**config.mk**
```make
export PLATFORM = asap7
export DESIGN_NAME = cmd_packet_encoder_flat
export DESIGN_NICKNAME = d
export VERILOG_FILES = /design/src/rtl/cmd_packet_encoder_pkg.sv /design/src/rtl/cmd_packet_encoder_if.sv /design/src/rtl/cmd_packet_encoder.sv /design/src/flat_wrapper.sv
export SDC_FILE = /design/constraint.sdc
export NUM_CORES = 1
export LEC_CHECK = 0
export CAP_MARGIN = 20
export CORE_MARGIN = 1
export CORE_UTILIZATION = 45
export CORNER = WC
export DETAILED_ROUTE_END_ITERATION = 10
export DONT_BUFFER_PORTS = 1
export GPL_TIMING_DRIVEN = 0
export PLACE_DENSITY_LB_ADDON = 0.1
export SYNTH_ARGS = -nofsm -noshare
export SYNTH_HDL_FRONTEND = slang
export SYNTH_SLANG_ARGS = --single-unit
```
**constraint.sdc**
```tcl
# times in ps, capacitances in fF
create_clock -name clk -period 930 [get_ports clk]
set_input_delay 46.5 -clock clk [delete_from_list [all_inputs] [get_ports clk]]
set_output_delay 46.5 -clock clk [all_outputs]
set_load 1 [all_outputs]
```
**src/rtl/cmd_packet_encoder_pkg.sv**
```systemverilog
// Shared command-packet definitions used by the encoder and the dataflow decoder.
package cmd_packet_encoder_pkg;

    // Packet type field, top two bits of every packet.
    localparam logic [1:0] PKT_TASK   = 2'b00;
    localparam logic [1:0] PKT_REPLAY = 2'b01;
    localparam logic [1:0] PKT_NUMFV  = 2'b10;
    localparam logic [1:0] PKT_WB     = 2'b11;

    // Iteration mask location inside a task payload.
    localparam int MASK_LSB = 10;
    localparam int MASK_MSB = 13;

    // Header value widths.
    localparam int NUMFV_W = 5;
    localparam int WB_W    = 4;

    typedef enum logic [2:0] {
        ST_IDLE,
        ST_HDR_FV,
        ST_HDR_WB,
        ST_TASKS,
        ST_REPLAY
    } enc_state_e;

endpackage

```
**src/rtl/cmd_packet_encoder_if.sv**
```systemverilog
// Host-loader / command-FIFO side signals of the packet encoder.
interface cmd_packet_encoder_if #(
    parameter int PKT_W    = 16,
    parameter int MAX_ITER = 4,
    parameter int CNT_W    = 16
);
    import cmd_packet_encoder_pkg::*;

    localparam int ITER_W = $clog2(MAX_ITER) + 1;

    logic               cfg_valid;
    logic               cfg_ready;
    logic [NUMFV_W-1:0] cfg_num_fv;
    logic [WB_W-1:0]    cfg_wb;
    logic [ITER_W-1:0]  cfg_iters;
    logic               task_valid;
    logic               task_ready;
    logic [PKT_W-3:0]   task_payload;
    logic               task_last;
    logic               fifo_full;
    logic               fifo_wr_en;
    logic [PKT_W-1:0]   fifo_wr_data;
    logic               busy;
    logic               job_done;
    logic               cfg_err;
    logic [CNT_W-1:0]   pkt_count;

    // Environment view: drives config, tasks and FIFO status.
    modport master (
        output cfg_valid, cfg_num_fv, cfg_wb, cfg_iters,
        output task_valid, task_payload, task_last, fifo_full,
        input  cfg_ready, task_ready, fifo_wr_en, fifo_wr_data,
        input  busy, job_done, cfg_err, pkt_count
    );

    // Encoder view.
    modport slave (
        input  cfg_valid, cfg_num_fv, cfg_wb, cfg_iters,
        input  task_valid, task_payload, task_last, fifo_full,
        output cfg_ready, task_ready, fifo_wr_en, fifo_wr_data,
        output busy, job_done, cfg_err, pkt_count
    );

endinterface

```
**src/rtl/cmd_packet_encoder.sv**
```systemverilog
// Writer end of the command FIFO: emits header, weights boundary, tasks and
// replay markers for one job, never writing while the FIFO is full.
module cmd_packet_encoder
    import cmd_packet_encoder_pkg::*;
#(
    parameter int PKT_W    = 16,
    parameter int MAX_ITER = 4,
    parameter int CNT_W    = 16
) (
    input  logic                 clk,
    input  logic                 reset,
    cmd_packet_encoder_if.slave  bus_if
);

    localparam int ITER_W = $clog2(MAX_ITER) + 1;
    localparam int PW     = PKT_W - 2;

    enc_state_e         state_q, state_d;
    logic [NUMFV_W-1:0] num_fv_q, num_fv_d;
    logic [WB_W-1:0]    wb_q, wb_d;
    logic [ITER_W-1:0]  iters_q, iters_d;
    logic [ITER_W-1:0]  iter_cnt_q, iter_cnt_d;
    logic               cfg_err_q, cfg_err_d;
    logic [CNT_W-1:0]   pkt_count_q, pkt_count_d;

    logic               wr_en;
    logic [PKT_W-1:0]   wr_data;
    logic               cfg_ready, task_ready, job_done;
    logic               iters_legal;

    function automatic logic [PKT_W-1:0] mk_pkt(input logic [1:0] ptype,
                                                 input logic [PW-1:0] body);
        return {ptype, body};
    endfunction

    assign iters_legal = (bus_if.cfg_iters != '0) &&
                         (bus_if.cfg_iters <= ITER_W'(MAX_ITER));

    // Next-state, FIFO write and handshake decode.
    always_comb begin
        state_d     = state_q;
        num_fv_d    = num_fv_q;
        wb_d        = wb_q;
        iters_d     = iters_q;
        iter_cnt_d  = iter_cnt_q;
        cfg_err_d   = cfg_err_q;
        cfg_ready   = 1'b0;
        task_ready  = 1'b0;
        job_done    = 1'b0;
        wr_en       = 1'b0;
        wr_data     = '0;
        case (state_q)
            ST_IDLE: begin
                cfg_ready = 1'b1;
                if (bus_if.cfg_valid) begin
                    if (iters_legal) begin
                        num_fv_d   = bus_if.cfg_num_fv;
                        wb_d       = bus_if.cfg_wb;
                        iters_d    = bus_if.cfg_iters;
                        iter_cnt_d = '0;
                        state_d    = ST_HDR_FV;
                    end else begin
                        cfg_err_d = 1'b1;
                    end
                end
            end
            ST_HDR_FV: if (!bus_if.fifo_full) begin
                wr_en   = 1'b1;
                wr_data = mk_pkt(PKT_NUMFV, PW'(num_fv_q));
                state_d = ST_HDR_WB;
            end
            ST_HDR_WB: if (!bus_if.fifo_full) begin
                wr_en   = 1'b1;
                wr_data = mk_pkt(PKT_WB, PW'(wb_q));
                state_d = ST_TASKS;
            end
            ST_TASKS: begin
                // Pass-through: the mask field travels untouched in the payload.
                task_ready = !bus_if.fifo_full;
                if (bus_if.task_valid && !bus_if.fifo_full) begin
                    wr_en   = 1'b1;
                    wr_data = mk_pkt(PKT_TASK, bus_if.task_payload);
                    if (bus_if.task_last) state_d = ST_REPLAY;
                end
            end
            ST_REPLAY: if (!bus_if.fifo_full) begin
                wr_en      = 1'b1;
                wr_data    = mk_pkt(PKT_REPLAY, PW'(iter_cnt_q));
                iter_cnt_d = iter_cnt_q + 1'b1;
                if (iter_cnt_q == iters_q - 1'b1) begin
                    job_done = 1'b1;
                    state_d  = ST_IDLE;
                end
            end
            default: state_d = ST_IDLE;
        endcase
        pkt_count_d = wr_en ? pkt_count_q + CNT_W'(1) : pkt_count_q;
    end

    // State, latched job configuration and counters.
    always_ff @(posedge clk) begin
        if (reset) begin
            state_q     <= ST_IDLE;
            num_fv_q    <= '0;
            wb_q        <= '0;
            iters_q     <= '0;
            iter_cnt_q  <= '0;
            cfg_err_q   <= 1'b0;
            pkt_count_q <= '0;
        end else begin
            state_q     <= state_d;
            num_fv_q    <= num_fv_d;
            wb_q        <= wb_d;
            iters_q     <= iters_d;
            iter_cnt_q  <= iter_cnt_d;
            cfg_err_q   <= cfg_err_d;
            pkt_count_q <= pkt_count_d;
        end
    end

    assign bus_if.cfg_ready    = cfg_ready;
    assign bus_if.task_ready   = task_ready;
    assign bus_if.fifo_wr_en   = wr_en;
    assign bus_if.fifo_wr_data = wr_data;
    assign bus_if.busy         = (state_q != ST_IDLE);
    assign bus_if.job_done     = job_done;
    assign bus_if.cfg_err      = cfg_err_q;
    assign bus_if.pkt_count    = pkt_count_q;

endmodule

```
**src/flat_wrapper.sv**
```systemverilog
// flat-port wrapper written by rule: the top's interface ports become plain ports
module cmd_packet_encoder_flat import cmd_packet_encoder_pkg::*;
#(
    parameter int PKT_W    = 16,
    parameter int MAX_ITER = 4,
    parameter int CNT_W    = 16
)
  (clk, reset, bus_if_cfg_valid, bus_if_cfg_num_fv, bus_if_cfg_wb, bus_if_cfg_iters, bus_if_task_valid, bus_if_task_payload, bus_if_task_last, bus_if_fifo_full, bus_if_cfg_ready, bus_if_task_ready, bus_if_fifo_wr_en, bus_if_fifo_wr_data, bus_if_busy, bus_if_job_done, bus_if_cfg_err, bus_if_pkt_count);
  cmd_packet_encoder_if #(.PKT_W(PKT_W), .MAX_ITER(MAX_ITER), .CNT_W(CNT_W)) bus_if_i ();
  input  logic clk;
  input  logic reset;
  input wire logic [$bits(bus_if_i.cfg_valid)-1:0] bus_if_cfg_valid;
  input wire logic [$bits(bus_if_i.cfg_num_fv)-1:0] bus_if_cfg_num_fv;
  input wire logic [$bits(bus_if_i.cfg_wb)-1:0] bus_if_cfg_wb;
  input wire logic [$bits(bus_if_i.cfg_iters)-1:0] bus_if_cfg_iters;
  input wire logic [$bits(bus_if_i.task_valid)-1:0] bus_if_task_valid;
  input wire logic [$bits(bus_if_i.task_payload)-1:0] bus_if_task_payload;
  input wire logic [$bits(bus_if_i.task_last)-1:0] bus_if_task_last;
  input wire logic [$bits(bus_if_i.fifo_full)-1:0] bus_if_fifo_full;
  output wire logic [$bits(bus_if_i.cfg_ready)-1:0] bus_if_cfg_ready;
  output wire logic [$bits(bus_if_i.task_ready)-1:0] bus_if_task_ready;
  output wire logic [$bits(bus_if_i.fifo_wr_en)-1:0] bus_if_fifo_wr_en;
  output wire logic [$bits(bus_if_i.fifo_wr_data)-1:0] bus_if_fifo_wr_data;
  output wire logic [$bits(bus_if_i.busy)-1:0] bus_if_busy;
  output wire logic [$bits(bus_if_i.job_done)-1:0] bus_if_job_done;
  output wire logic [$bits(bus_if_i.cfg_err)-1:0] bus_if_cfg_err;
  output wire logic [$bits(bus_if_i.pkt_count)-1:0] bus_if_pkt_count;
  assign bus_if_i.cfg_valid = bus_if_cfg_valid;
  assign bus_if_i.cfg_num_fv = bus_if_cfg_num_fv;
  assign bus_if_i.cfg_wb = bus_if_cfg_wb;
  assign bus_if_i.cfg_iters = bus_if_cfg_iters;
  assign bus_if_i.task_valid = bus_if_task_valid;
  assign bus_if_i.task_payload = bus_if_task_payload;
  assign bus_if_i.task_last = bus_if_task_last;
  assign bus_if_i.fifo_full = bus_if_fifo_full;
  assign bus_if_cfg_ready = bus_if_i.cfg_ready;
  assign bus_if_task_ready = bus_if_i.task_ready;
  assign bus_if_fifo_wr_en = bus_if_i.fifo_wr_en;
  assign bus_if_fifo_wr_data = bus_if_i.fifo_wr_data;
  assign bus_if_busy = bus_if_i.busy;
  assign bus_if_job_done = bus_if_i.job_done;
  assign bus_if_cfg_err = bus_if_i.cfg_err;
  assign bus_if_pkt_count = bus_if_i.pkt_count;
  cmd_packet_encoder #(.PKT_W(PKT_W), .MAX_ITER(MAX_ITER), .CNT_W(CNT_W)) u_core (.clk(clk), .reset(reset), .bus_if(bus_if_i));
endmodule
```
Word-level counts from Yosys, hierarchy flattened
Cells that the tools add are included.
- register bits after elaboration: 35
- input bits: 32
- output and inout bits: 38
- word-level logic and storage cells: 63
- add/sub/neg operators: 3
- $lt $le $gt $ge: 1
- eq/ne operators: 13
- mux-type cells: 26
- bitwise operators: 1
- reductions and logical operators: 12
- operators with widths (operator ; number):
    one-hot mux 16 bit (4 select lines) ; 1
    two-way mux 3 bit ; 11
    two-way mux 16 bit ; 2
    adder 16 x 1 -> 16 bit (second input constant) ; 1
    two-way mux 15 bit ; 1
    one-hot mux 3 bit (5 select lines) ; 1
    two-way mux 14 bit ; 1
    inequality test 2 bit (second input constant) ; 5
    AND reduction 8 bit ; 1
    two-way mux 1 bit ; 7
    == test 3 x 2 -> 1 bit (second input constant) ; 2
    inequality test 2 x 1 -> 1 bit (second input constant) ; 3
    one-hot mux 3 bit (2 select lines) ; 1
    AND reduction 3 bit ; 2
    nonzero test 3 bit ; 2
    AND reduction 4 bit ; 1
    adder 3 x 1 -> 3 bit (second input constant) ; 1
    == test 3 x 1 -> 1 bit (second input constant) ; 1
    == test 3 bit ; 1
    == test 3 bit (second input constant) ; 1
    less-or-equal comparator 3 bit (second input constant) ; 1
    logical NOT 3 bit ; 1
    OR reduction 3 bit ; 1
    subtractor 3 x 1 -> 3 bit (second input constant) ; 1
    other kinds (5) ; 6

Logic depth before layout (Yosys ltp)
Gate-level depths: netlist of the first run.
- depth in word-level cells: 5
- gate-level depth with buffers: 11
- mapped depth without buffers: 7

Least setup slack after synthesis of the first run
OpenSTA, ideal clock, no wires.
- kind: reg-to-reg
- start: register u_core.state_q[0]
- end: register u_core.pkt_count_q[13] (netlist: u_core.bus_if.pkt_count[13])
- library setup time: 30.0 ps
- arrival time: 447.5 ps
- data required time: 900.0 ps
- path slack: 452.6 ps
- cell stages (with the launch flop): 11
- path buffers: 3
- period minus slack after synthesis: 477.4 ps
- cell sequence: DFFHQNx1 BUFx12f NAND2x2 OR2x6 BUFx12f INVx8 AO211x2 OR5x1 BUFx3 OR5x1 AOI21x1
- cells in the longest elaborated chain, start to end: 3
- elaborated cells between the ends (all ways): 6
- classes of those cells: eq/ne (4); mux (1); reduce/logical (1)
- ends and longest elaborated chain (item ; line ; source):
    start: declaration ; cmd_packet_encoder.sv:18 ; enc_state_e state_q, state_d;
    start signal: assignment ; cmd_packet_encoder.sv:111 ; state_q <= state_d;
    == test 3 x 1 -> 1 bit, or another cell as far along ; cmd_packet_encoder.sv:52 ; case (state_q)
    OR reduction 3 bit (no line) ; - ;
    one-hot mux 1 bit (2 select lines) (*) ; cmd_packet_encoder.sv:52 ;
    end signal: assignment ; cmd_packet_encoder.sv:117 ; pkt_count_q <= pkt_count_d;
    end: declaration ; cmd_packet_encoder.sv:24 ; logic [CNT_W-1:0] pkt_count_q, pkt_count_d;
Every way passes the cells marked *; elsewhere a longest branch is shown, timed or not.
A chain may end at the register's enable or synchronous reset.

Final worst setup path of the first run
- start: register u_core.state_q[0]
- end: output bus_if_fifo_wr_data[13]
- cells in the longest elaborated chain, start to end: 2
- elaborated cells between the ends (all ways): 5
- classes of those cells: eq/ne (4); mux (1)
- ends and longest elaborated chain (item ; line ; source):
    == test 3 bit, or another cell as far along ; cmd_packet_encoder.sv:52 ;
    one-hot mux 16 bit (4 select lines) (*) ; cmd_packet_encoder.sv:52 ;
    end: declaration ; flat_wrapper.sv:23 ; output wire logic [$bits(bus_if_i.fifo_wr_data)-1:0] bus_if_fifo_wr_data;
Marked as above.

==> impl_metrics.py, run 1 <==
metrics = {
    "status": {
        "status": "completed",
    },
    "power_and_ir_drop": {
        "power.share.sequential": 0.381,
        "swShare": 0.328,
        "internal-power_mw": 0.0841,
        "power_mw": 0.126,
        "p_clk_frac": 0.191,
        "ir_worst_vdd_v": 0.00128,
        "power.density_nw_per_um2": 3600,
        "power.leakage_nw": 452,
        "p_comb_frac": 0.428,
        "power.switching_mw": 0.0412,
    },
    "global_route": {
        "overflow": 0,
        "grt_max_degree": 11,
        "grt_pass1_vias": 2127,
        "grt_pass1_wl_um": 970,
        "grt_use_total": 0.0686,
    },
    "clocking": {
        "cts_buffer_depth": 2,
        "clk_latency_ps": 78,
        "cts_tree": "done",
        "path_clk_slew_ps": 51,
        "cts_made_buffers": 5,
        "cts_sinks": 35,
        "clockRootBuffer": "BUFx2",
        "cts_max_level": 2,
    },
    "sta": {
        "post-route-period-util": 0.569,
        "setup_viol": 0,
        "drv_slew": 0,
        "tns_ps": 0,
        "fmax_mhz": 1890,
        "rsz0062_at_grt": "no",
        "worst_pin_slew_ps": 141,
        "finalHoldViolCount": 0,
        "min_period_ps": 529,
        "max_slew_margin": 0.560,
        "skew_ps": 9.11,
    },
    "final_layout": {
        "stdcell_area_sq_um": 34.9,
        "nFillCells": 386,
        "area_growth_pct": 9.36,
        "final_util": 0.515,
        "regArea_sq_um": 10.2,
        "drive_gt1_frac": 0.368,
        "diodes": 0,
        "fin_nets": 305,
        "multi_input_area_sq_um": 17.3,
    },
    "worst_setup_path": {
        "worst_path_most_repeated_cell": "AND3x1",
        "cp_cell_sequence": "BUFx12f -> INVx1 -> AND3x1 -> AND3x1 -> BUFx2 -> AND2x2",
        "crit_fanout": 10,
        "r2r_end": "u_core.bus_if.pkt_count[13]",
        "r2r_start": "u_core.state_q[0]",
        "cp_slowest_cell": "DFFHQNx1",
        "cp-end-kind": "output pin",
        "r2r_cells": 10,
        "required_ps": 884,
        "path_buf_inv": 3,
        "path_class": "reg2out",
        "r2r_slack_ps": 423,
        "startpoint": "u_core.state_q[0]",
        "crit_path_start_kind": "register",
        "cpPeakStageDelay_ps": 100,
        "crit_family": "simple AND/OR/NAND/NOR gates",
        "arrival_ps": 483,
    },
    "synthesis": {
        "synth_xor_area_frac": 0.0301,
        "yosys.area_share.simple": 0.291,
        "synth_fp_nets": 292,
        "synth_cell_types": 39,
        "netlist_area_sq_um": 31.9,
        "synth_fa_ha_area_frac": 0,
        "synth.yosys.seq_area_share": 0.319,
        "ys_async_sr_fraction": 0,
        "synth_seq_cells": 35,
        "synth_ff_type": "DFFHQNx1",
        "synthTopCellsByCount": "36 x INVx1, 35 x DFFHQNx1, 20 x BUFx2",
        "synth_compound_area_frac": 0.222,
        "synth_warnings": 1,
        "netlist_instances": 260,
        "synth_comb_area_leader": "simple AND/OR/NAND/NOR gates",
        "synth.largest_area_cell": "DFFHQNx1",
        "synth_top_area_frac": 0.319,
        "synth_area_leaders": "DFFHQNx1 32%, OA211x2 5.1%, INVx1 4.9%, BUFx2 4.6%, AO21x1 4.4%",
        "syn_area_per_cell_sq_um": 0.123,
        "synth_most_common_cell": "INVx1",
    },
    "placed_design": {
        "placed_area_sq_um": 33.7,
        "hpwl_um": 473,
        "numPortBuffers": 0,
        "gp_congestion": 0.517,
    },
    "detailed_routing": {
        "num_vias": 2288,
        "first_iter_violations": 43,
        "ant_nets": 0,
        "wl_m2_um": 248,
        "first_pass_iters": 4,
        "drc_errors": 0,
        "post_drt_wl_per_cell_um": 1.88,
        "m4_length_um": 72,
        "finalWirelength_um": 623,
        "via_per_inst": 6.89,
        "wl_m3_um": 261,
    },
    "floorplanning": {
        "dieArea_sq_um": 109,
        "rows": 30,
        "die_h_um": 10.4,
        "start_util": 0.471,
        "die_x_um": 10.4,
        "core_area_sq_um": 67.8,
        "ios": 70,
    },
    "hold_path": {
        "hold_class": "in2reg",
        "holdPathEnd": "u_core.state_q[2]",
        "holdPathStages": 3,
        "hold_start": "bus_if_cfg_valid",
    },
    "run": {
        "cap_violations": 0,
    },
}
## registers in the layout, indices dropped and copies added, names as in the netlist
name / count
u_core.iters_q: 3
u_core.iter_cnt_q: 3
u_core.bus_if.pkt_count: 16
u_core.wb_q: 4
u_core.num_fv_q: 5
u_core.bus_if.cfg_err: 1
u_core.state_q: 3
## final cells by class
cell class,count,area share
Multi-Input combinational cell,160,0.496
Clock buffer,6,0.0230
Tap cell,60,0.0501
Sequential cell,35,0.292
Buffer,28,0.0768
Inverter,37,0.0492
Timing Repair Buffer,6,0.0125
## repair_timing
item                      in CTS  in global routing
hold endpoints to repair       3                  1
gates resized for setup        0                  0
hold buffers                   5                  1
setup buffers                  0                  0
## cells by family after synthesis
logic type | after synthesis
AO/OA/AOI/OAI | 59
flip-flops | 35
XOR/XNOR | 6
buffers and inverters | 65
AND/OR/NAND/NOR | 95
## layout by cell type (no fill, tap or decap), drive strengths merged, types with 2 or more instances in the layout
master,instances
BUF,40
INV,37
DFFHQN,35
AO21,19
NAND2,17
NOR2,15
AND2,15
OA211,14
AND3,12
OR4,9
OR3,6
AND5,6
OAI21,5
XNOR2,5
OA21,5
OR2,5
AOI211,4
OA222,3
AOI21,3
NAND3,3
OR5,3
AND4,3
AOI221,2
## power groups by stage
| stage | clock network [mW] | logic, mW | registers (mW) |
|---|---|---|---|
| floorplan | 0 | 0.0493 | 0.0491 |
| global placement | 0 | 0.0535 | 0.0496 |
| detailed placement | 0 | 0.0536 | 0.0496 |
| CTS | 0.0244 | 0.0542 | 0.0479 |
| global route | 0.0256 | 0.0564 | 0.0483 |
| finish | 0.0240 | 0.0539 | 0.0479 |
## through the flow
step                      cells  setup WS, ps  hold WS, ps
after floorplan             260           453         74.5
after global placement      320           435         75.7
after detailed placement    320           436         75.5
after CTS                   331           396         2.48
after global routing        332           375         3.34
final                       332           401         7.03
## worst reg2reg max path, stage by stage, from the launching register on
cell and delay, ps:
DFFHQNx1 100, BUFx12f 40, NAND2x2 25, OR2x6 37
BUFx12f 24, INVx8 11, AO211x2 38, OR5x1 71
BUFx3 42, OR5x1 79, AOI21x1 20
## routing by layer
layer,up-vias,track usage,part of all wire
M4,44,0.0336,0.12
M3,146,0.116,0.42
M1,908,-,-
M2,1190,0.154,0.40
M5,0,0.0357,0.066
M7,-,0,0
M6,0,0,0
## worst max-delay path by stage
stage / endpoint / slack, ps / depth (start not counted)
floorplan: u_core.bus_if.pkt_count[13] / 453 / 10
global placement: u_core.bus_if.pkt_count[13] / 435 / 10
detailed placement: u_core.bus_if.pkt_count[13] / 436 / 10
CTS: bus_if_fifo_wr_data[6] / 396 / 6
global route: bus_if_fifo_wr_data[6] / 375 / 6
finish: bus_if_fifo_wr_data[13] / 401 / 6
No activity file was read; power rests on OpenSTA's default activity.
==> run 2: changes to the inputs <==
==> constraint.sdc (replaced) <==
# times in ps, capacitances in fF
create_clock -name clk -period 500 [get_ports clk]
set_input_delay 25 -clock clk [delete_from_list [all_inputs] [get_ports clk]]
set_output_delay 25 -clock clk [all_outputs]
set_load 1 [all_outputs]
==> run 2 against run 1 <==
  * Flip-flop and latch count stayed put
  * Largest cell class unchanged
  * Critical path type is now reg2reg
  * Largest power group unchanged
  * Clock power is 87% higher
  * Combinational power is 93% higher
==> impl_metrics.py, run 2 (synthesis results as in run 1) <==
metrics = {
    "worst_setup_path": {
        "crit_path_start_kind": "register",
        "r2r_end": "u_core.bus_if.pkt_count[7]",
        "cpPeakStageDelay_ps": 89,
        "crit_fanout": 8,
        "cp_slowest_cell": "DFFHQNx1",
        "r2r_start": "u_core.state_q[0]",
        "startpoint": "u_core.state_q[0]",
        "r2r_slack_ps": 14,
        "required_ps": 555,
        "cp-end-kind": "register",
        "crit_end": "u_core.bus_if.pkt_count[7]",
        "r2r_cells": 11,
        "arrival_ps": 541,
        "cp_cell_sequence": "BUFx12 -> NAND2x2 -> OR2x6 -> BUFx12f -> INVx8 -> AO211x2 -> OR5x1 -> BUFx3 -> BUFx2 -> OA21x2 -> AOI211x1",
        "path_class": "reg2reg",
    },
    "sta": {
        "skew_ps": 9.70,
        "post-route-period-util": 0.972,
        "whs_ps": 9.51,
        "max_slew_margin": 0.546,
        "drv_slew": 0,
        "rsz0062_at_grt": "no",
        "worst_pin_slew_ps": 145,
        "fmax_mhz": 2060,
        "tns_ps": 0,
        "setup_viol": 0,
        "min_period_ps": 486,
        "finalHoldViolCount": 0,
    },
    "detailed_routing": {
        "drc_errors": 0,
        "post_drt_wl_per_cell_um": 1.81,
        "ant_nets": 0,
        "via_per_inst": 6.80,
        "finalWirelength_um": 632,
        "num_vias": 2379,
        "first_iter_violations": 37,
        "first_pass_iters": 2,
    },
    "floorplanning": {
        "ios": 70,
        "die_h_um": 10.4,
        "core_area_sq_um": 67.8,
        "dieArea_sq_um": 109,
        "start_util": 0.471,
        "die_x_um": 10.4,
        "rows": 30,
    },
    "run": {
        "cap_violations": 0,
    },
    "final_layout": {
        "final_common_cell": "BUFx2",
        "area_growth_pct": 13.5,
        "regArea_sq_um": 10.2,
        "multi_input_area_sq_um": 17.4,
        "fin_nets": 323,
        "nFillCells": 381,
        "drive_gt1_frac": 0.414,
        "final_util": 0.535,
        "layout_common_cells": "48 x BUFx2, 36 x INVx1, 35 x DFFHQNx1, 16 x NAND2x1, 16 x AO21x1",
        "diodes": 0,
        "largest_register_ff_count": 16,
    },
    "hold_path": {
        "hold_class": "in2reg",
        "hold_start": "bus_if_fifo_full",
    },
    "clocking": {
        "cts_max_level": 2,
        "path_clk_slew_ps": 51,
        "clockRootBuffer": "BUFx2",
        "cts_sinks": 35,
        "cts_tree": "done",
        "cts_made_buffers": 5,
        "cts_buffer_depth": 2,
        "clk_latency_ps": 78,
    },
    "placed_design": {
        "numPortBuffers": 0,
        "hpwl_um": 473,
        "gp_congestion": 0.517,
    },
    "global_route": {
        "grt_pass1_vias": 2227,
        "grt_pass1_wl_um": 997,
        "grt_max_degree": 11,
        "overflow": 0,
        "grt_use_total": 0.0705,
    },
    "power_and_ir_drop": {
        "power.leakage_nw": 475,
        "ir_worst_vdd_v": 0.00244,
        "power.density_nw_per_um2": 6560,
    },
    "status": {
        "status": "completed",
    },
}
-- run 2: report_power, final --
group / switching (mW) / internal, mW
Combinational: 0.0492 / 0.0548
Clock: 0.0210 / 0.0237
Sequential: 0.00756 / 0.0812
-- run 2: final cells by class --
type,count,share of cell area
Clock buffer,6,0.0221
Sequential cell,35,0.281
Multi-Input combinational cell,160,0.479
Inverter,37,0.0474
Timing Repair Buffer,24,0.0483
Tap cell,60,0.0483
Buffer,28,0.0736
-- run 2: how the worst min path moves through the flow --
stage	endpoint	slack [ps]	depth (start not counted)
2_1_floorplan	u_core.iter_cnt_q[1]	53	2
3_3_place_gp	u_core.iter_cnt_q[1]	54	2
3_5_place_dp	u_core.iter_cnt_q[1]	54	2
4_1_cts	u_core.bus_if.pkt_count[3]	5	2
5_1_grt	u_core.iter_cnt_q[1]	3	3
6_report	u_core.bus_if.pkt_count[3]	10	2
-- run 2: through the flow --
stage	std cells	setup slack (ps)	area, sq um	total power, mW
floorplan	260	22.6	31.9	0.183
global placement	320	4.69	33.7	0.191
detailed placement	320	5.61	33.7	0.191
CTS	349	2.65	36.2	0.238
global route	350	3.24	36.3	0.246
finish	350	14.2	36.3	0.238
-- run 2: what timing repair did --
item,in CTS,in global routing
hold endpoints to repair,18,0
pin swaps,0,2
resized for setup,3,1
endpoints found under the setup margin,11,12
setup buffers,3,1
hold buffers,20,0
-- run 2: layer usage --
| metal | GRT usage | wire length (um) | vias up |
|---|---|---|---|
| M2 | 0.158 | 258 | 1253 |
| M3 | 0.125 | 271 | 141 |
| M1 | - | - | 944 |
| M6 | 0 | 0 | 0 |
| M5 | 0.0319 | 36 | 0 |
| M7 | 0 | 0 | - |
| M4 | 0.0333 | 66 | 41 |
-- run 2: critical path: cells and delay by family, from the launching register on --
kind / cells / cell delay, ps
AO/OA/AOI/OAI: 3 / 94
buffers and inverters: 5 / 155
flip-flops: 1 / 89
AND/OR/NAND/NOR: 3 / 122
==> run 3: changes to the inputs <==
--- a/config.mk
+++ b/config.mk
@@ -5,14 +5,15 @@
 export SDC_FILE = /design/constraint.sdc
 export NUM_CORES = 1
 export LEC_CHECK = 0
+export BUFFER_PORTS_ARGS = -buffer_cell BUFx2_ASAP7_75t_R
 export CAP_MARGIN = 20
 export CORE_MARGIN = 1
 export CORE_UTILIZATION = 45
 export CORNER = WC
 export DETAILED_ROUTE_END_ITERATION = 10
-export DONT_BUFFER_PORTS = 1
 export GPL_TIMING_DRIVEN = 0
 export PLACE_DENSITY_LB_ADDON = 0.1
+export RECOVER_POWER = 25
 export SYNTH_ARGS = -nofsm -noshare
 export SYNTH_HDL_FRONTEND = slang
 export SYNTH_SLANG_ARGS = --single-unit
==> constraint.sdc (replaced) <==
# times in ps, capacitances in fF
create_clock -name clk -period 485 [get_ports clk]
set_input_delay 24.25 -clock clk [delete_from_list [all_inputs] [get_ports clk]]
set_output_delay 24.25 -clock clk [all_outputs]
set_load 1 [all_outputs]
==> run 3 against run 2 <==
  * Wire length is 4.1% higher
  * Flip-flop and latch count stayed put
  * Core utilization is 5.4 points higher
  * Die area stayed put
  * Non-clock buffer count is 52 higher
  * Critical path depth is 4 lower
  * Via count is 8.2% higher
  * Sequential power is 3.3% higher
  * Highest routed layer unchanged
==> impl_metrics.py, run 3 (synthesis results as in run 1) <==
metrics = {
    "status": {
        "status": "completed",
    },
    "global_route": {
        "grt_pass1_vias": 2416,
        "grt_pass1_wl_um": 1070,
        "grt_max_degree": 11,
        "grt_use_total": 0.0753,
        "overflow": 0,
    },
    "detailed_routing": {
        "drc_errors": 0,
        "via_per_inst": 6.37,
        "first_pass_iters": 2,
        "first_iter_violations": 64,
        "finalWirelength_um": 658,
        "ant_nets": 0,
        "num_vias": 2574,
        "post_drt_wl_per_cell_um": 1.63,
    },
    "sta": {
        "setup_viol": 0,
        "worst_pin_slew_ps": 145,
        "tns_ps": 0,
        "fmax_mhz": 2130,
        "drv_slew": 0,
        "whs_ps": 4.09,
        "rsz0062_at_grt": "no",
        "post-route-period-util": 0.968,
        "skew_ps": 6.35,
        "final.setup.worst_slack_ps": 15.5,
        "max_slew_margin": 0.548,
        "min_period_ps": 469,
        "finalHoldViolCount": 0,
    },
    "final_layout": {
        "layout.cells.non_filler": 404,
        "final_util": 0.589,
        "layout_common_cells": "102 x BUFx2, 35 x INVx1, 35 x DFFHQNx1, 16 x NAND2x1, 16 x AO21x1",
        "final_common_cell": "BUFx2",
        "area_growth_pct": 24.9,
        "stdcell_area_sq_um": 39.9,
        "largest_register_ff_count": 16,
        "diodes": 0,
        "fin_nets": 375,
        "nFillCells": 370,
        "drive_gt1_frac": 0.509,
    },
    "worst_setup_path": {
        "cp-end-kind": "output pin",
        "cp_cell_sequence": "BUFx12 -> INVx2 -> AND3x4 -> AND3x2 -> BUFx3 -> AND2x2 -> BUFx2",
        "path_class": "reg2out",
        "cpPeakStageDelay_ps": 89,
        "cp_slowest_cell": "DFFHQNx1",
        "r2r_start": "u_core.state_q[0]",
        "arrival_ps": 445,
        "r2r_cells": 9,
        "startpoint": "u_core.state_q[0]",
        "crit_path_start_kind": "register",
        "crit_fanout": 10,
        "r2r_end": "u_core.bus_if.pkt_count[12]",
        "required_ps": 461,
        "r2r_slack_ps": 19,
    },
    "floorplanning": {
        "die_x_um": 10.4,
        "dieArea_sq_um": 109,
        "ios": 70,
        "core_area_sq_um": 67.8,
        "die_h_um": 10.4,
        "start_util": 0.471,
        "rows": 30,
    },
    "clocking": {
        "path_clk_slew_ps": 51,
        "clk_latency_ps": 78,
        "clockRootBuffer": "BUFx2",
        "cts_max_level": 2,
        "cts_buffer_depth": 2,
        "cts_sinks": 35,
        "cts_tree": "done",
        "cts_made_buffers": 5,
    },
    "hold_path": {
        "hold_start": "bus_if_cfg_iters[0]",
        "hold_class": "in2reg",
        "holdPathStages": 4,
        "holdPathEnd": "u_core.iters_q[2]",
    },
    "placed_design": {
        "gp_congestion": 0.526,
        "numPortBuffers": 69,
        "placed_area_sq_um": 38.7,
        "dp_cells": 389,
        "hpwl_um": 506,
        "post-place-ws_ps": -8.20,
    },
    "power_and_ir_drop": {
        "power.density_nw_per_um2": 6100,
        "power.leakage_nw": 557,
        "power_mw": 0.244,
        "ir_worst_vdd_v": 0.00173,
    },
    "run": {
        "cap_violations": 0,
    },
}
[run 3: cell types whose count changed in the layout (fill, tap and decap cells not counted), sizes merged]
cell  before  now
BUF       58  112
[run 3: final cells by class]
cell class / count / area, sq um / area share
buffer: 27 / 2.39 / 0.0599
sequential: 35 / 10.2 / 0.256
tap: 60 / 1.75 / 0.0438
clock buffer: 8 / 0.671 / 0.0168
timing repair buffer: 77 / 5.69 / 0.142
inverter: 37 / 1.74 / 0.0435
multi-input combinational: 160 / 17.5 / 0.438
[run 3: worst max path at each step]
stage / endpoint / slack, ps / depth (start not counted)
after floorplan: u_core.bus_if.pkt_count[13] / 8 / 10
after global placement: u_core.bus_if.pkt_count[13] / -7 / 10
after detailed placement: u_core.bus_if.pkt_count[13] / -8 / 10
after CTS: u_core.bus_if.pkt_count[11] / 2 / 10
after global routing: bus_if_fifo_wr_data[8] / 2 / 7
final: bus_if_fifo_wr_data[8] / 16 / 7
[run 3: power by group]
part | internal [mW] | switching, mW
Sequential | 0.0837 | 0.00793
Clock | 0.0156 | 0.0223
Combinational | 0.0601 | 0.0534
Total | 0.159 | 0.0837
[run 3: worst max-delay path, delay by kind of cell (launching register included)]
kind                   cells  cell delay, ps
buffers and inverters      4             140
and+or+nand+nor            3             137
DFF                        1              89
[run 3: repair_timing]
action                                 4_1_cts  5_1_grt
endpoints found under the hold margin        1        0
setup endpoints to repair                   14        9
hold buffers                                 1        0
setup buffers                                5        2
pin swaps                                    1        4
gates resized for setup                      7        3
[run 3: metal layers]
| layer | track usage | vias to the layer above | wire length [um] |
|---|---|---|---|
| M1 | - | 1050 | - |
| M5 | 0.0284 | 0 | 28 |
| M3 | 0.139 | 150 | 293 |
| M7 | 0 | - | 0 |
| M6 | 0 | 0 | 0 |
| M4 | 0.0273 | 41 | 58 |
| M2 | 0.174 | 1333 | 277 |
